`config.mk`:
```
export PLATFORM = ihp-sg13g2
export DESIGN_NAME = ghost_mover
export DESIGN_NICKNAME = d
export VERILOG_FILES = /design/src/rtl/ghost_mover_pkg.sv /design/src/rtl/ghost_next_cell.sv /design/src/rtl/ghost_mover.sv
export SDC_FILE = /design/constraint.sdc
export NUM_CORES = 1
export LEC_CHECK = 0
export BUFFER_PORTS_ARGS = -buffer_cell sg13g2_buf_2
export CAP_MARGIN = 0
export CORE_ASPECT_RATIO = 1.4
export CORE_MARGIN = 20
export CORE_UTILIZATION = 45
export CTS_BUF_LIST = sg13g2_buf_16
export DETAILED_ROUTE_END_ITERATION = 8
export GPL_TIMING_DRIVEN = 0
export PLACE_DENSITY = 0.64
export SLEW_MARGIN = 25
export SYNTH_ARGS = -nofsm -noshare
export SYNTH_HDL_FRONTEND = slang
export SYNTH_SLANG_ARGS = --single-unit
```
`constraint.sdc`:
```
create_clock -name clk -period 1.4 [get_ports clk]
set_input_delay 0.07 -clock clk [delete_from_list [all_inputs] [get_ports clk]]
set_output_delay 0.07 -clock clk [all_outputs]
set_load 0.1 [all_outputs]
```
`src/rtl/ghost_mover_pkg.sv`:
```
// Shared definitions for the maze movers: direction codes, grid defaults and
// the mover FSM state type.
package ghost_mover_pkg;

    localparam int GRID_W     = 20;
    localparam int GRID_H     = 15;
    localparam int TUNNEL_ROW = 7;

    localparam logic [2:0] DIR_STOP  = 3'd0;
    localparam logic [2:0] DIR_RIGHT = 3'd1;
    localparam logic [2:0] DIR_LEFT  = 3'd2;
    localparam logic [2:0] DIR_UP    = 3'd3;
    localparam logic [2:0] DIR_DOWN  = 3'd4;

    typedef enum logic [1:0] {
        ST_IDLE  = 2'd0,
        ST_QUERY = 2'd1,
        ST_WAIT  = 2'd2,
        ST_DONE  = 2'd3
    } mover_state_t;

endpackage

```
`src/rtl/ghost_next_cell.sv`:
```
// Combinational candidate-cell calculation for one grid step, including the
// tunnel-row horizontal wrap and off-grid detection.
module ghost_next_cell
    import ghost_mover_pkg::*;
#(
    parameter int GRID_W     = ghost_mover_pkg::GRID_W,
    parameter int GRID_H     = ghost_mover_pkg::GRID_H,
    parameter int X_W        = 5,
    parameter int Y_W        = 4,
    parameter int TUNNEL_ROW = ghost_mover_pkg::TUNNEL_ROW
) (
    input  logic [X_W-1:0] cur_x,
    input  logic [Y_W-1:0] cur_y,
    input  logic [2:0]     dir,
    output logic [X_W-1:0] cand_x,
    output logic [Y_W-1:0] cand_y,
    output logic           is_move,
    output logic           off_grid
);

    localparam logic [X_W-1:0] X_MAX = X_W'(GRID_W - 1);
    localparam logic [Y_W-1:0] Y_MAX = Y_W'(GRID_H - 1);
    localparam logic [Y_W-1:0] Y_TUN = Y_W'(TUNNEL_ROW);

    logic on_tunnel;
    assign on_tunnel = (cur_y == Y_TUN);

    always_comb begin
        cand_x   = cur_x;
        cand_y   = cur_y;
        is_move  = 1'b1;
        off_grid = 1'b0;
        case (dir)
            DIR_RIGHT: begin
                if (cur_x == X_MAX) begin
                    if (on_tunnel) cand_x = '0;
                    else           off_grid = 1'b1;
                end else begin
                    cand_x = cur_x + X_W'(1);
                end
            end
            DIR_LEFT: begin
                if (cur_x == '0) begin
                    if (on_tunnel) cand_x = X_MAX;
                    else           off_grid = 1'b1;
                end else begin
                    cand_x = cur_x - X_W'(1);
                end
            end
            DIR_UP: begin
                if (cur_y == '0) off_grid = 1'b1;
                else             cand_y = cur_y - Y_W'(1);
            end
            DIR_DOWN: begin
                if (cur_y == Y_MAX) off_grid = 1'b1;
                else                cand_y = cur_y + Y_W'(1);
            end
            default: is_move = 1'b0;
        endcase
    end

endmodule

```
`src/rtl/ghost_mover.sv`:
```
// Ghost position owner: on each movement tick, checks the candidate cell
// against the wall map and commits or refuses the step.
module ghost_mover
    import ghost_mover_pkg::*;
#(
    parameter int GRID_W     = ghost_mover_pkg::GRID_W,
    parameter int GRID_H     = ghost_mover_pkg::GRID_H,
    parameter int X_W        = 5,
    parameter int Y_W        = 4,
    parameter int START_X    = 9,
    parameter int START_Y    = 7,
    parameter int TUNNEL_ROW = ghost_mover_pkg::TUNNEL_ROW
) (
    input  logic           clk,
    input  logic           reset_n,
    input  logic [2:0]     GhostDirection,
    input  logic           move_tick,
    output logic           map_rd,
    output logic [X_W-1:0] map_x,
    output logic [Y_W-1:0] map_y,
    input  logic           map_wall,
    output logic [X_W-1:0] ghost_x,
    output logic [Y_W-1:0] ghost_y,
    output logic [2:0]     ghost_dir,
    output logic           busy,
    output logic           step_done,
    output logic           step_blocked,
    output logic           overrun,
    output mover_state_t   dbg_state
);

    mover_state_t   state_q, state_d;
    logic [X_W-1:0] x_q, x_d, cand_x_q, cand_x_d;
    logic [Y_W-1:0] y_q, y_d, cand_y_q, cand_y_d;
    logic [2:0]     dir_q, dir_d, face_q, face_d;
    logic           map_rd_q, map_rd_d;
    logic           done_q, done_d;
    logic           blocked_q, blocked_d;
    logic           busy_q, busy_d;
    logic           overrun_q, overrun_d;

    logic [X_W-1:0] nc_x;
    logic [Y_W-1:0] nc_y;
    logic           nc_move, nc_off;

    ghost_next_cell #(
        .GRID_W     (GRID_W),
        .GRID_H     (GRID_H),
        .X_W        (X_W),
        .Y_W        (Y_W),
        .TUNNEL_ROW (TUNNEL_ROW)
    ) u_next_cell (
        .cur_x    (x_q),
        .cur_y    (y_q),
        .dir      (GhostDirection),
        .cand_x   (nc_x),
        .cand_y   (nc_y),
        .is_move  (nc_move),
        .off_grid (nc_off)
    );

    always_comb begin
        state_d   = state_q;
        x_d       = x_q;
        y_d       = y_q;
        cand_x_d  = cand_x_q;
        cand_y_d  = cand_y_q;
        dir_d     = dir_q;
        face_d    = face_q;
        map_rd_d  = 1'b0;
        done_d    = 1'b0;
        blocked_d = 1'b0;
        // A tick that lands while any step is in flight is lost for good.
        overrun_d = overrun_q | (move_tick && (state_q != ST_IDLE));
        case (state_q)
            ST_IDLE: begin
                if (move_tick) begin
                    dir_d = GhostDirection;
                    if (!nc_move || nc_off) begin
                        state_d   = ST_DONE;
                        done_d    = 1'b1;
                        blocked_d = nc_move;
                    end else begin
                        state_d  = ST_QUERY;
                        map_rd_d = 1'b1;
                        cand_x_d = nc_x;
                        cand_y_d = nc_y;
                    end
                end
            end
            ST_QUERY: state_d = ST_WAIT;
            ST_WAIT: begin
                state_d = ST_DONE;
                done_d  = 1'b1;
                if (map_wall) begin
                    blocked_d = 1'b1;
                end else begin
                    x_d    = cand_x_q;
                    y_d    = cand_y_q;
                    face_d = dir_q;
                end
            end
            ST_DONE: state_d = ST_IDLE;
            default: state_d = ST_IDLE;
        endcase
        busy_d = (state_d != ST_IDLE);
    end

    always_ff @(posedge clk or negedge reset_n) begin
        if (!reset_n) begin
            state_q   <= ST_IDLE;
            x_q       <= X_W'(START_X);
            y_q       <= Y_W'(START_Y);
            cand_x_q  <= '0;
            cand_y_q  <= '0;
            dir_q     <= DIR_STOP;
            face_q    <= DIR_RIGHT;
            map_rd_q  <= 1'b0;
            done_q    <= 1'b0;
            blocked_q <= 1'b0;
            busy_q    <= 1'b0;
            overrun_q <= 1'b0;
        end else begin
            state_q   <= state_d;
            x_q       <= x_d;
            y_q       <= y_d;
            cand_x_q  <= cand_x_d;
            cand_y_q  <= cand_y_d;
            dir_q     <= dir_d;
            face_q    <= face_d;
            map_rd_q  <= map_rd_d;
            done_q    <= done_d;
            blocked_q <= blocked_d;
            busy_q    <= busy_d;
            overrun_q <= overrun_d;
        end
    end

    assign map_rd       = map_rd_q;
    assign map_x        = cand_x_q;
    assign map_y        = cand_y_q;
    assign ghost_x      = x_q;
    assign ghost_y      = y_q;
    assign ghost_dir    = face_q;
    assign busy         = busy_q;
    assign step_done    = done_q;
    assign step_blocked = blocked_q;
    assign overrun      = overrun_q;
    assign dbg_state    = state_q;

endmodule

```
---- Yosys cells after proc, flatten, opt, wreduce, memory -nomap -nowiden ----
Cells that the tools add are included.
cells by class
  bitwise gates (word level) .............. 3
  mux-type cells .......................... 28
  add/sub/neg operators ................... 4
  eq/ne operators ......................... 10
  reduce and logical (&&, ||, !) cells .... 12
operators by type and width
  cell                   count
  $mux W5                4
  $mux W1                14
  $pmux W5 S2            1
  $mux W4                2
  $pmux W2 S4            1
  $pmux W4 S2            1
  $eq A3 B2 Y1 const B   2
  $add A5 B1 Y5 const B  1
  $eq A5 B5 Y1 const B   1
  $logic_not A5 Y1       1
  $sub A5 B1 Y5 const B  1
  $add A4 B1 Y4 const B  1
  $eq A2 B2 Y1 const B   2
  $eq A4 B3 Y1 const B   1
  $eq A4 B4 Y1 const B   1
  $logic_not A4 Y1       1
  $mux W2                2
  $pmux W1 S2            2
  $pmux W1 S4            1
  $reduce_and A2 Y1      2
  $reduce_bool A2 Y1     2
  $reduce_or A4 Y1       1
  $sub A4 B1 Y4 const B  1
  $eq A3 B1 Y1 const B   1
  9 further kinds        10
word-level totals
  bits in registers ....................... 31
  word-level logic and storage cells ...... 69

---- Longest topological paths before layout ----
Gate-level depths: netlist of the first run.
  depth after elaboration ................. 9
  mapped depth ............................ 9

---- Hierarchy ----
From an unflattened synthesis of the first run, not the netlist that was laid out.
unflattened totals
  cell total of the unflattened synthesis .. 173
  area, all modules ....................... 3073.5 um2
modules (own cells, without submodules)
  module           area each (um2)  cells each  instances
  ghost_mover      2240.8           90          1
  ghost_next_cell  832.7            83          1

---- Least setup slack after synthesis of the first run ----
Ideal clock, no wire load.
  path type ............................... register to register
  from .................................... reg y_q[3] (netlist: ghost_y[3])
  to ...................................... reg cand_x_q[0] (netlist: map_x[0])
  data arrival time ....................... 1.300 ns
  stages on the path, launching flop included .. 8
  period minus slack after synthesis ...... 1.426 ns
  setup slack ............................. -0.026 ns
  library setup time ...................... 0.126 ns
  cell sequence ........................... dfrbpq_1 -> buf_2 -> or3_1 -> a21o_1 -> nand3_1 -> nor2_2 -> buf_8 -> mux2_1
on the way
  word-level cells in the longest chain between the ends .. 7
RTL lines
  item                               RTL line                                      RTL
  from (decl)                        ghost_mover.sv:34                             logic [Y_W-1:0] y_q, y_d, cand_y_q, cand_y_d;
  from (signal assigned)             ghost_mover.sv:113                            y_q <= Y_W'(START_Y);
  from (signal assigned)             ghost_mover.sv:126                            y_q <= y_d;
  $eq A4 B3 Y1                       ghost_next_cell.sv:26                         assign on_tunnel = (cur_y == Y_TUN);
  $mux W1                            ghost_next_cell.sv:36, ghost_next_cell.sv:44
  $mux W1, on equally long branches  ghost_next_cell.sv:43, ghost_next_cell.sv:35
  $pmux W1 S4                        ghost_next_cell.sv:33                         case (dir)
  $logic_or A1 B1 Y1                 ghost_mover.sv:79                             if (!nc_move || nc_off) begin
  $not A1 Y1 (no line)               -
  $reduce_and A3 Y1 (no line)        -
  to (signal assigned)               ghost_mover.sv:127                            cand_x_q <= cand_x_d;
  to (decl)                          ghost_mover.sv:33                             logic [X_W-1:0] x_q, x_d, cand_x_q, cand_x_d;
Parallel ways exist; a longest one is shown, timed or not.
A chain may end at the register's enable or synchronous reset.

---- Worst setup path in the final report of the first run ----
  from .................................... reg y_q[1] (netlist: ghost_y[1])
  to ...................................... reg cand_x_q[1] (netlist: map_x[1])
Same word-level chain as after synthesis.

==> impl_results.md, run 1 <==
* Antenna Nets Post-Route at 0
* GPL Wtd Cong at 0.4937
* Hold Crit Class: in -> reg
* Post-synth top area share at 47.69%
* Mux cell area share after synthesis at around 11%
* Max-fanout violation count at 0
* Compound-gate portion of the synthesized area at around an eighth
* Share of cells above drive strength 1 at 25.48%
* Pin count of the biggest net entering global routing at 9
* CTS clk-pin slew, worst paths at 0.02 ns
* Cells after synthesis at 185
* Final HPWL DP at 5100 um
* Synthesized area per cell at 17.21 um2
* Final Cycle Share at 94.98%
* Final #Nets at between 200 and 300
* Crit Path Category: reg -> reg
* Dpl ws at -0.2992 ns
* Synth Cell Area at between 0.003 and 0.004 mm2
* Ys Warns at 1
* Worst VDD drop at 13.49 mV
* Clock Path Buffers at 2
* H-tree lvl count at 3
* Final Hold Fails at 0
* GRT overflow at 0
* Setup Skew at 0.001453 ns
* Sequential fraction of the synthesis area at roughly 48%
* Most frequent cells in the layout: buf_2 (36), dfrbpq_1 (28), buf_1 (25)
* Die X at 111.1 um
* CP max FO at 8
* Metal2 WL at just under 4000 um
* Fmax at 752.1 MHz
* # setup viols final at 0
* Outcome: completed
* # clock sinks at 31
* Largest area contributor in the netlist: dfrbpq_1
* Vias in the first global route at 1,520
* Die Area at about 0.016 mm2
* Top Layer Used: Metal4
* Routed wire per std cell at 25.76 um
* Commonest non-fill, non-tap cell in the layout: buf_2
* PD cells at approximately 1300 mW/mm2
* Core ar. at 0.006668 mm2
* Wire length on Metal4 at 196 um
* Fin. max-slew vios at 0
* Antenna cells at 0
* TAP cells at 0
* Iter 0 DRT Violations at 124
* Clk Latency, worst-skew pair at 0.16 ns
* Main combinational cell family by area after synthesis: simple AND/OR/NAND/NOR gates
* Initial Utilization at a little under half
* Port Buffers at 33
* Dpl cell area at 0.003616 mm2
* Max-Cap Viols at 0
* Total track usage at approximately 6.1%
* Startpoint Class: register
* Row count at 25
* Required time of the critical path at 1.44 ns
* Vias per inst at 6.127
* Post-Route WL at between 6000 and 7000 um
* Simple-gate share of the synthesized area at 19.77%
* Final Non-Filler Cells at 259
* Clock root cell: buf_16
* Layout area overhead at 33.56%
* Dpl cells at 236
* Post-Synthesis Net Count at 192
* RSZ-0062 raised after global routing: no
* Tmin final at 1.330 ns
* I/O pin cnt at 35
* Primary FF master, synth: dfrbpq_1
* Initial antenna violation count at 0
* Setup TNS at 0 ns
* Synth area leaders: dfrbpq_1 (48%), mux2_1 (11%), o21ai_1 (6.8%)
* LEAKAGE at 186.0 nW
* Vias at 1,587
* Synthesized flop and latch total at 31
* Final WS setup at roughly 0.070 ns
* Die Y at 139.5 um
* Routed wire length on Metal3 at roughly 2600 um
* Max-slew headroom at 89.81%
* Post-route cell area at 0.004253 mm2
* Global-route wire length before repair at 10,250 um
* Nature of the critical path endpoint: register
* CTS tree: built
* DRT Pass-1 Iters at 4
* CTS Buf Count at 9
* Arrival time of the worst setup path at 1.37 ns
* Yosys cell types at 33
* Final Hold Slack at 0.1262 ns
* Slew @ Worst Pin at approximately 0.26 ns
* XOR/XNOR share of the synthesized area at 1.368%
* # DRC at 0
## report_power, final
group,internal (mW),total (mW),switching [mW]
registers,1.70,1.89,0.192
logic,0.701,2.34,1.64
clock network,0.946,1.29,0.339
## final cells by class
class,instances,area [um2]
fillers,344,2415
inverters,12,65.32
multi-input cells,130,1428
flip-flops and latches,31,1524
clock inverters,7,38.10
plain buffers,11,183.3
repair buffers,59,606.0
clock buffers,9,408.2
## through the flow
step | power (mW) | utilization, %
final | 5.521 | 63.78
after CTS | 5.418 | 61.88
after floorplan | 3.591 | -
after detailed placement | 4.083 | 54.23
after global routing | 5.720 | 63.78
after global placement | 3.992 | 52.27
## repair_timing
action,CTS,global route
endpoints found under the setup margin,9,15
setup buffers,6,3
gates cloned,0,0
pin swaps,1,4
gates resized for setup,5,16
hold buffers,0,0
## worst max-delay path, stage by stage, from the launching register on
cell and delay, ns:
dfrbpq_2 0.18, buf_8 0.08, buf_16 0.07, nor4_2 0.13, or2_1 0.12, a21o_1 0.08, nand3_1 0.12, nor2_2 0.09
buf_8 0.09, buf_16 0.08, mux2_1 0.16
## synthesized netlist by cell type, drive strengths merged, types with 2 or more instances
cell type,count
nand3b,2
o21ai,24
nor4,4
nor3,4
nor2,11
inv,12
and2,3
a22oi,3
nand4,5
a21o,3
nand3,6
xnor2,2
mux2,19
buf,12
nor2b,2
dfrbpq,31
nand2,17
nand2b,7
or2,3
a21oi,9
## logic make-up (layout without fill, tap and decap cells)
| kind of cell | Yosys count | count (layout) |
|---|---|---|
| XOR/XNOR | 3 | 3 |
| AND/OR/NAND/NOR | 68 | 68 |
| buffers and inverters | 24 | 98 |
| multiplexers | 19 | 19 |
| AO/OA/AOI/OAI | 40 | 40 |
| flip-flops | 31 | 31 |
## worst paths after layout
| path | start | cells past startpoint | endpoint | slack (ns) |
|---|---|---|---|---|
| max in group asynchronous | reset_n | 4 | dbg_state[1]$_DFF_PN0_ | 0.74 |
| hold reg to reg | dir_q[0]$_DFFE_PN0P_ | 1 | ghost_dir[0]$_DFFE_PN1P_ | 0.29 |
| setup reg to reg | ghost_y[1]$_DFFE_PN1P_ | 10 | map_x[1]$_DFFE_PN0P_ | 0.07 |
| hold / removal | move_tick | 3 | overrun$_DFF_PN0_ | 0.13 |
| min in group asynchronous | reset_n | 3 | map_rd$_DFF_PN0_ | 0.36 |
| setup / recovery | ghost_y[1]$_DFFE_PN1P_ | 10 | map_x[1]$_DFFE_PN0P_ | 0.07 |
## flip-flops by register name, indices dropped and copies added, names as in the netlist
register and cells:
ghost_x 5, ghost_dir 3, dir_q 3, map_x 5
dbg_state 2, map_rd 1, ghost_y 4, step_done 1
map_y 4, busy 1, step_blocked 1, overrun 1
## metal layers
metal	track usage (%)	vias up
Metal5	0	-
Metal4	0.2474	0
Metal3	7.927	46
Metal2	17.69	731
Metal1	-	810
Note: power is estimated with default switching activity, not from simulation.
==> inputs of run 2 (changes only) <==
--- a/config.mk
+++ b/config.mk
@@ -10,7 +10,7 @@
 export CORE_ASPECT_RATIO = 1.4
 export CORE_MARGIN = 20
 export CORE_UTILIZATION = 45
-export CTS_BUF_LIST = sg13g2_buf_16
+export CTS_CLUSTER_DIAMETER = 40
 export DETAILED_ROUTE_END_ITERATION = 8
 export GPL_TIMING_DRIVEN = 0
 export PLACE_DENSITY = 0.64
==> impl_results.md, run 2 (synthesized netlist as in run 1, its figures left out) <==
* Antenna cells at 0
* # DRC at 0
* PD cells at 1185 mW/mm2
* Iter 0 DRT Violations at 101
* GPL Wtd Cong at 0.4937
* Antenna Nets Post-Route at 0
* # setup viols final at 0
* Setup Skew at 0.005683 ns
* Commonest non-fill, non-tap cell in the layout: buf_2
* Max-fanout violation count at 0
* Clk Latency, worst-skew pair at 0.22 ns
* Core Util, Final at 59.54%
* Outcome: completed
* Die X at 111.1 um
* Die Area at around 0.016 mm2
* Die Y at roughly 140 um
* Clock Path Buffers at 2
* Tmin final at 1.328 ns
* Startpoint Class: register
* Hold Crit Class: in -> reg
* Dpl cell area at ~0.0036 mm2
* DRT Pass-1 Iters at 4
* Post-Route WL at 6584 um
* Initial Utilization at 47.76%
* Vias at 1,578
* Total track usage at 6.136%
* R2r setup slk at slightly above 0.07 ns
* Pin count of the biggest net entering global routing at 9
* Max-slew headroom at 89.91%
* CTS clk-pin slew, worst paths at 0.04 ns
* Global-route wire length before repair at 10,200 um
* I/O pin cnt at 35
* Port Buffers at 33
* Share of cells above drive strength 1 at 24.71%
* Worst VDD drop at 8.873 mV
* Hold Path Origin: move_tick
* Setup TNS at 0 ns
* Fin. max-slew vios at 0
* Filler Cells Inserted at ~370
* CTS Buf Count at 9
* Final HPWL DP at 5100 um
* Routed wire per std cell at about 25 um
* Post-route cell area at 0.003970 mm2
* Max-Cap Viols at 0
* R2r endpoint: map_x[1]$_DFFE_PN0P_
* H-tree lvl count at 3
* Crit Path Category: reg -> reg
* GRT overflow at 0
* Multi-input gate area at 0.001421 mm2
* Worst-case reg-to-reg path depth at 10
* Sequential Area at around 0.0015 mm2
* Arrival time of the worst setup path at 1.43 ns
* CP max FO at 8
* Final #Nets at 261
* Vias in the first global route at 1,523
* Final Cycle Share at between 90% and 100%
* Hold Path Depth at 3
* Slew @ Worst Pin at 0.2530 ns
* Hold endpoint: overrun$_DFF_PN0_
* Required time of the critical path at roughly 1.5 ns
* # clock sinks at 31
* Fmax at 752.8 MHz
* Clock root cell: buf_4
* CTS tree: built
* Most frequent cells in the layout: buf_2 (37), buf_1 (30), dfrbpq_1 (29)
* Core ar. at 0.006668 mm2
* Reg-to-Reg Start: ghost_y[2]$_DFFE_PN1P_
* Layout area overhead at 24.67%
* RSZ-0062 raised after global routing: no
* Initial antenna violation count at 0
* Nature of the critical path endpoint: register
* Vias per inst at 6.093
* TAP cells at 0
* LEAKAGE at between 150 and 200 nW
* Row count at 25
* Final Hold Fails at 0
[run 2: changes by cell type in the layout (fill, tap and decap cells not counted), sizes merged]
| cell | change |
|---|---|
| buf | +6 |
| inv | -6 |
[run 2: how the worst max path moves through the flow]
stage / cells past startpoint / startpoint / slack, ns / to
4_1_cts: 10 / ghost_y[2]$_DFFE_PN1P_ / -0.008 / map_x[1]$_DFFE_PN0P_
2_1_floorplan: 7 / ghost_x[2]$_DFFE_PN0P_ / 0.01 / map_x[0]$_DFFE_PN0P_
3_5_place_dp: 10 / ghost_y[1]$_DFFE_PN1P_ / -0.30 / map_x[2]$_DFFE_PN0P_
5_1_grt: 10 / ghost_y[2]$_DFFE_PN1P_ / 0.0006 / map_x[1]$_DFFE_PN0P_
3_3_place_gp: 8 / ghost_y[3]$_DFFE_PN0P_ / 0.16 / map_x[1]$_DFFE_PN0P_
6_report: 10 / ghost_y[2]$_DFFE_PN1P_ / 0.07 / map_x[1]$_DFFE_PN0P_
[run 2: metal layers]
metal | vias to the layer above | track usage, % | wire length [um]
Metal1 | 813 | - | -
Metal2 | 724 | 17.54 | 3829
Metal3 | 41 | 8.021 | 2545
Metal4 | 0 | 0.2474 | 209
Metal5 | - | 0 | 0
[run 2: layout make-up]
type,instances,share of cell area [%]
clock buffer,15,4.388
multi-input combinational,130,35.79
clock inverter,1,0.1371
inverter,12,1.645
timing repair buffer,59,15.31
buffer,11,4.388
sequential,31,38.35
[run 2: critical path, stage by stage (launching register included)]
cell and delay, ns:
dfrbpq_1 0.17, buf_4 0.08, buf_16 0.08, nor4_2 0.13, or2_1 0.12, a21o_1 0.08, nand3_1 0.13, nor2_2 0.09
buf_8 0.09, buf_16 0.08, mux2_1 0.16
[run 2: power by group]
| group | internal (mW) | switching (mW) |
|---|---|---|
| sequential | 1.69 | 0.183 |
| clock | 0.285 | 0.219 |
| combinational | 0.689 | 1.63 |
[run 2: through the flow]
step	total power, mW	std cells	hold slack, ns	setup slack (ns)
after floorplan	3.591	185	0.1670	0.01356
after global placement	3.992	218	0.2705	0.1554
after detailed placement	4.083	236	0.2807	-0.2992
after CTS	4.633	258	0.05879	-0.008307
after global routing	4.910	259	0.05465	0.0005754
final	4.704	259	0.06482	0.07170
[run 2: repair_timing]
| item | CTS | global route |
|---|---|---|
| gates resized for setup | 7 | 12 |
| gates cloned | 0 | 0 |
| hold buffers | 0 | 0 |
| setup endpoints to repair | 9 | 15 |
| pin swaps | 1 | 5 |
| setup buffers | 6 | 3 |
==> inputs of run 3 (changes only) <==
--- a/config.mk
+++ b/config.mk
@@ -10,6 +10,7 @@
 export CORE_ASPECT_RATIO = 1.4
 export CORE_MARGIN = 20
 export CORE_UTILIZATION = 45
+export CTS_BUF_LIST = sg13g2_buf_8 sg13g2_buf_16
 export CTS_CLUSTER_DIAMETER = 40
 export DETAILED_ROUTE_END_ITERATION = 8
 export GPL_TIMING_DRIVEN = 0
==> impl_results.md, run 3 (synthesized netlist as in run 1, its figures left out) <==
* Wire length on Metal4 at 119 um
* Initial Utilization at 47.76%
* Post-CTS Hold Buffers at 0
* Global-route wire length before repair at 10,170 um
* Tot Pwr at 4.922 mW
* Core ar. at between 0.006 and 0.007 mm2
* LEAKAGE at 192.7 nW
* # setup viols final at 0
* Core Util, Final at about 60%
* Hold Path Depth at 3
* I/O pin cnt at 35
* Final #Nets at 260
* Vias at 1,555
* Final WS setup at ~0.053 ns
* Most frequent cells in the layout: buf_2 (37), dfrbpq_1 (29), o21ai_1 (24)
* Max-fanout violation count at 0
* Worst-case reg-to-reg path depth at 9
* Routed wire per std cell at 25.34 um
* Antenna Nets Post-Route at 0
* CP max FO at 8
* Nature of the critical path endpoint: register
* Dpl cells at 236
* Setup Skew at 0.004610 ns
* Setup TNS at 0 ns
* Routed wire length on Metal3 at 2570 um
* Share of cells above drive strength 1 at 24.81%
* Final Non-Filler Cells at 258
* Dpl cell area at 0.003616 mm2
* Final Hold Slack at 0.1198 ns
* Final HPWL DP at 5100 um
* Hold Crit Class: in -> reg
* GPL Wtd Cong at 0.4937
* Fmax at 742.5 MHz
* Row count at 25
* Antenna cells at 0
* Metal2 WL at a little under 4000 um
* H-tree lvl count at 3
* DRT Pass-1 Iters at 4
* Die X at 111.1 um
* Arrival time of the worst setup path at 1.40 ns
* Die Area at 0.01550 mm2
* TAP cells at 0
* Clock Path Buffers at 2
* Clk Latency, worst-skew pair at 0.17 ns
* PD cells at 1227 mW/mm2
* CTS Buf Count at 9
* Final Hold Fails at 0
* Worst VDD drop at about 9 mV
* Commonest non-fill, non-tap cell in the layout: buf_2
* Initial antenna violation count at 0
* Crit Path Category: reg -> reg
* Startpoint Class: register
* Fin. max-slew vios at 0
* Tmin final at 1.347 ns
* Post-route cell area at 0.004012 mm2
* CTS clk-pin slew, worst paths at 0.03 ns
* Die Y at between 100 and 150 um
* Outcome: completed
* RSZ-0062 raised after global routing: no
* # DRC at 0
* CTS tree: built
* Max-Cap Viols at 0
* Layout area overhead at 25.98%
* Port Buffers at 33
* Post-Route WL at 6537 um
* Max-slew headroom at 89.82%
* Final Cycle Share at 96.20%
* # clock sinks at 31
* Dpl ws at -0.2992 ns
* Iter 0 DRT Violations at approximately 120
* Pin count of the biggest net entering global routing at 9
* Vias in the first global route at ~1,500
* Clock root cell: buf_8
* Slew @ Worst Pin at 0.2553 ns
* Total track usage at 6.196%
* Vias per inst at 6.027
* GRT overflow at 0
* Required time of the critical path at around 1.5 ns
## run 3: worst max-delay path, cell delays in order, from the launching register on
cell and delay, ns:
dfrbpq_2 0.21, buf_16 0.09, nor4_2 0.17, or2_1 0.12, a21o_1 0.08, nand3_1 0.13, nor2_2 0.09, buf_8 0.09
buf_16 0.08, mux2_1 0.16
## run 3: worst paths after layout
check	from	to	slack, ns
worst min register to register	ghost_dir[0]$_DFFE_PN1P_	ghost_dir[0]$_DFFE_PN1P_	0.28
min in group asynchronous	reset_n	map_rd$_DFF_PN0_	0.35
worst max register to register	ghost_y[1]$_DFFE_PN1P_	map_x[1]$_DFFE_PN0P_	0.05
max in group asynchronous	reset_n	dbg_state[1]$_DFF_PN0_	0.75
worst min-delay path	move_tick	overrun$_DFF_PN0_	0.12
worst max-delay path	ghost_y[1]$_DFFE_PN1P_	map_x[1]$_DFFE_PN0P_	0.05
## run 3: where the power goes
part | switching (mW) | internal, mW
registers | 0.184 | 1.70
logic | 1.63 | 0.659
clock network | 0.267 | 0.485
total | 2.08 | 2.84
## run 3: layout make-up
| class | instances | area [um2] |
|---|---|---|
| multi-input cells | 130 | 1421 |
| clock inverters | 7 | 38.10 |
| clock buffers | 9 | 212.3 |
| flip-flops and latches | 31 | 1522 |
| fillers | 366 | 2656 |
| inverters | 12 | 65.32 |
| plain buffers | 11 | 174.2 |
| repair buffers | 58 | 578.8 |
## run 3: metal layers
| metal | GRT usage [%] | share of wire (%) |
|---|---|---|
| Metal2 | 17.97 | 59 |
| Metal5 | 0 | 0 |
| Metal4 | 0.09279 | 1.8 |
| Metal3 | 8.021 | 39 |
## run 3: timing repair
item                                    in CTS  in global routing
gates resized for setup                      7                 11
pin swaps                                    1                  5
endpoints found under the setup margin       9                 15
setup buffers                                6                  2
hold endpoints to repair                     0                  0
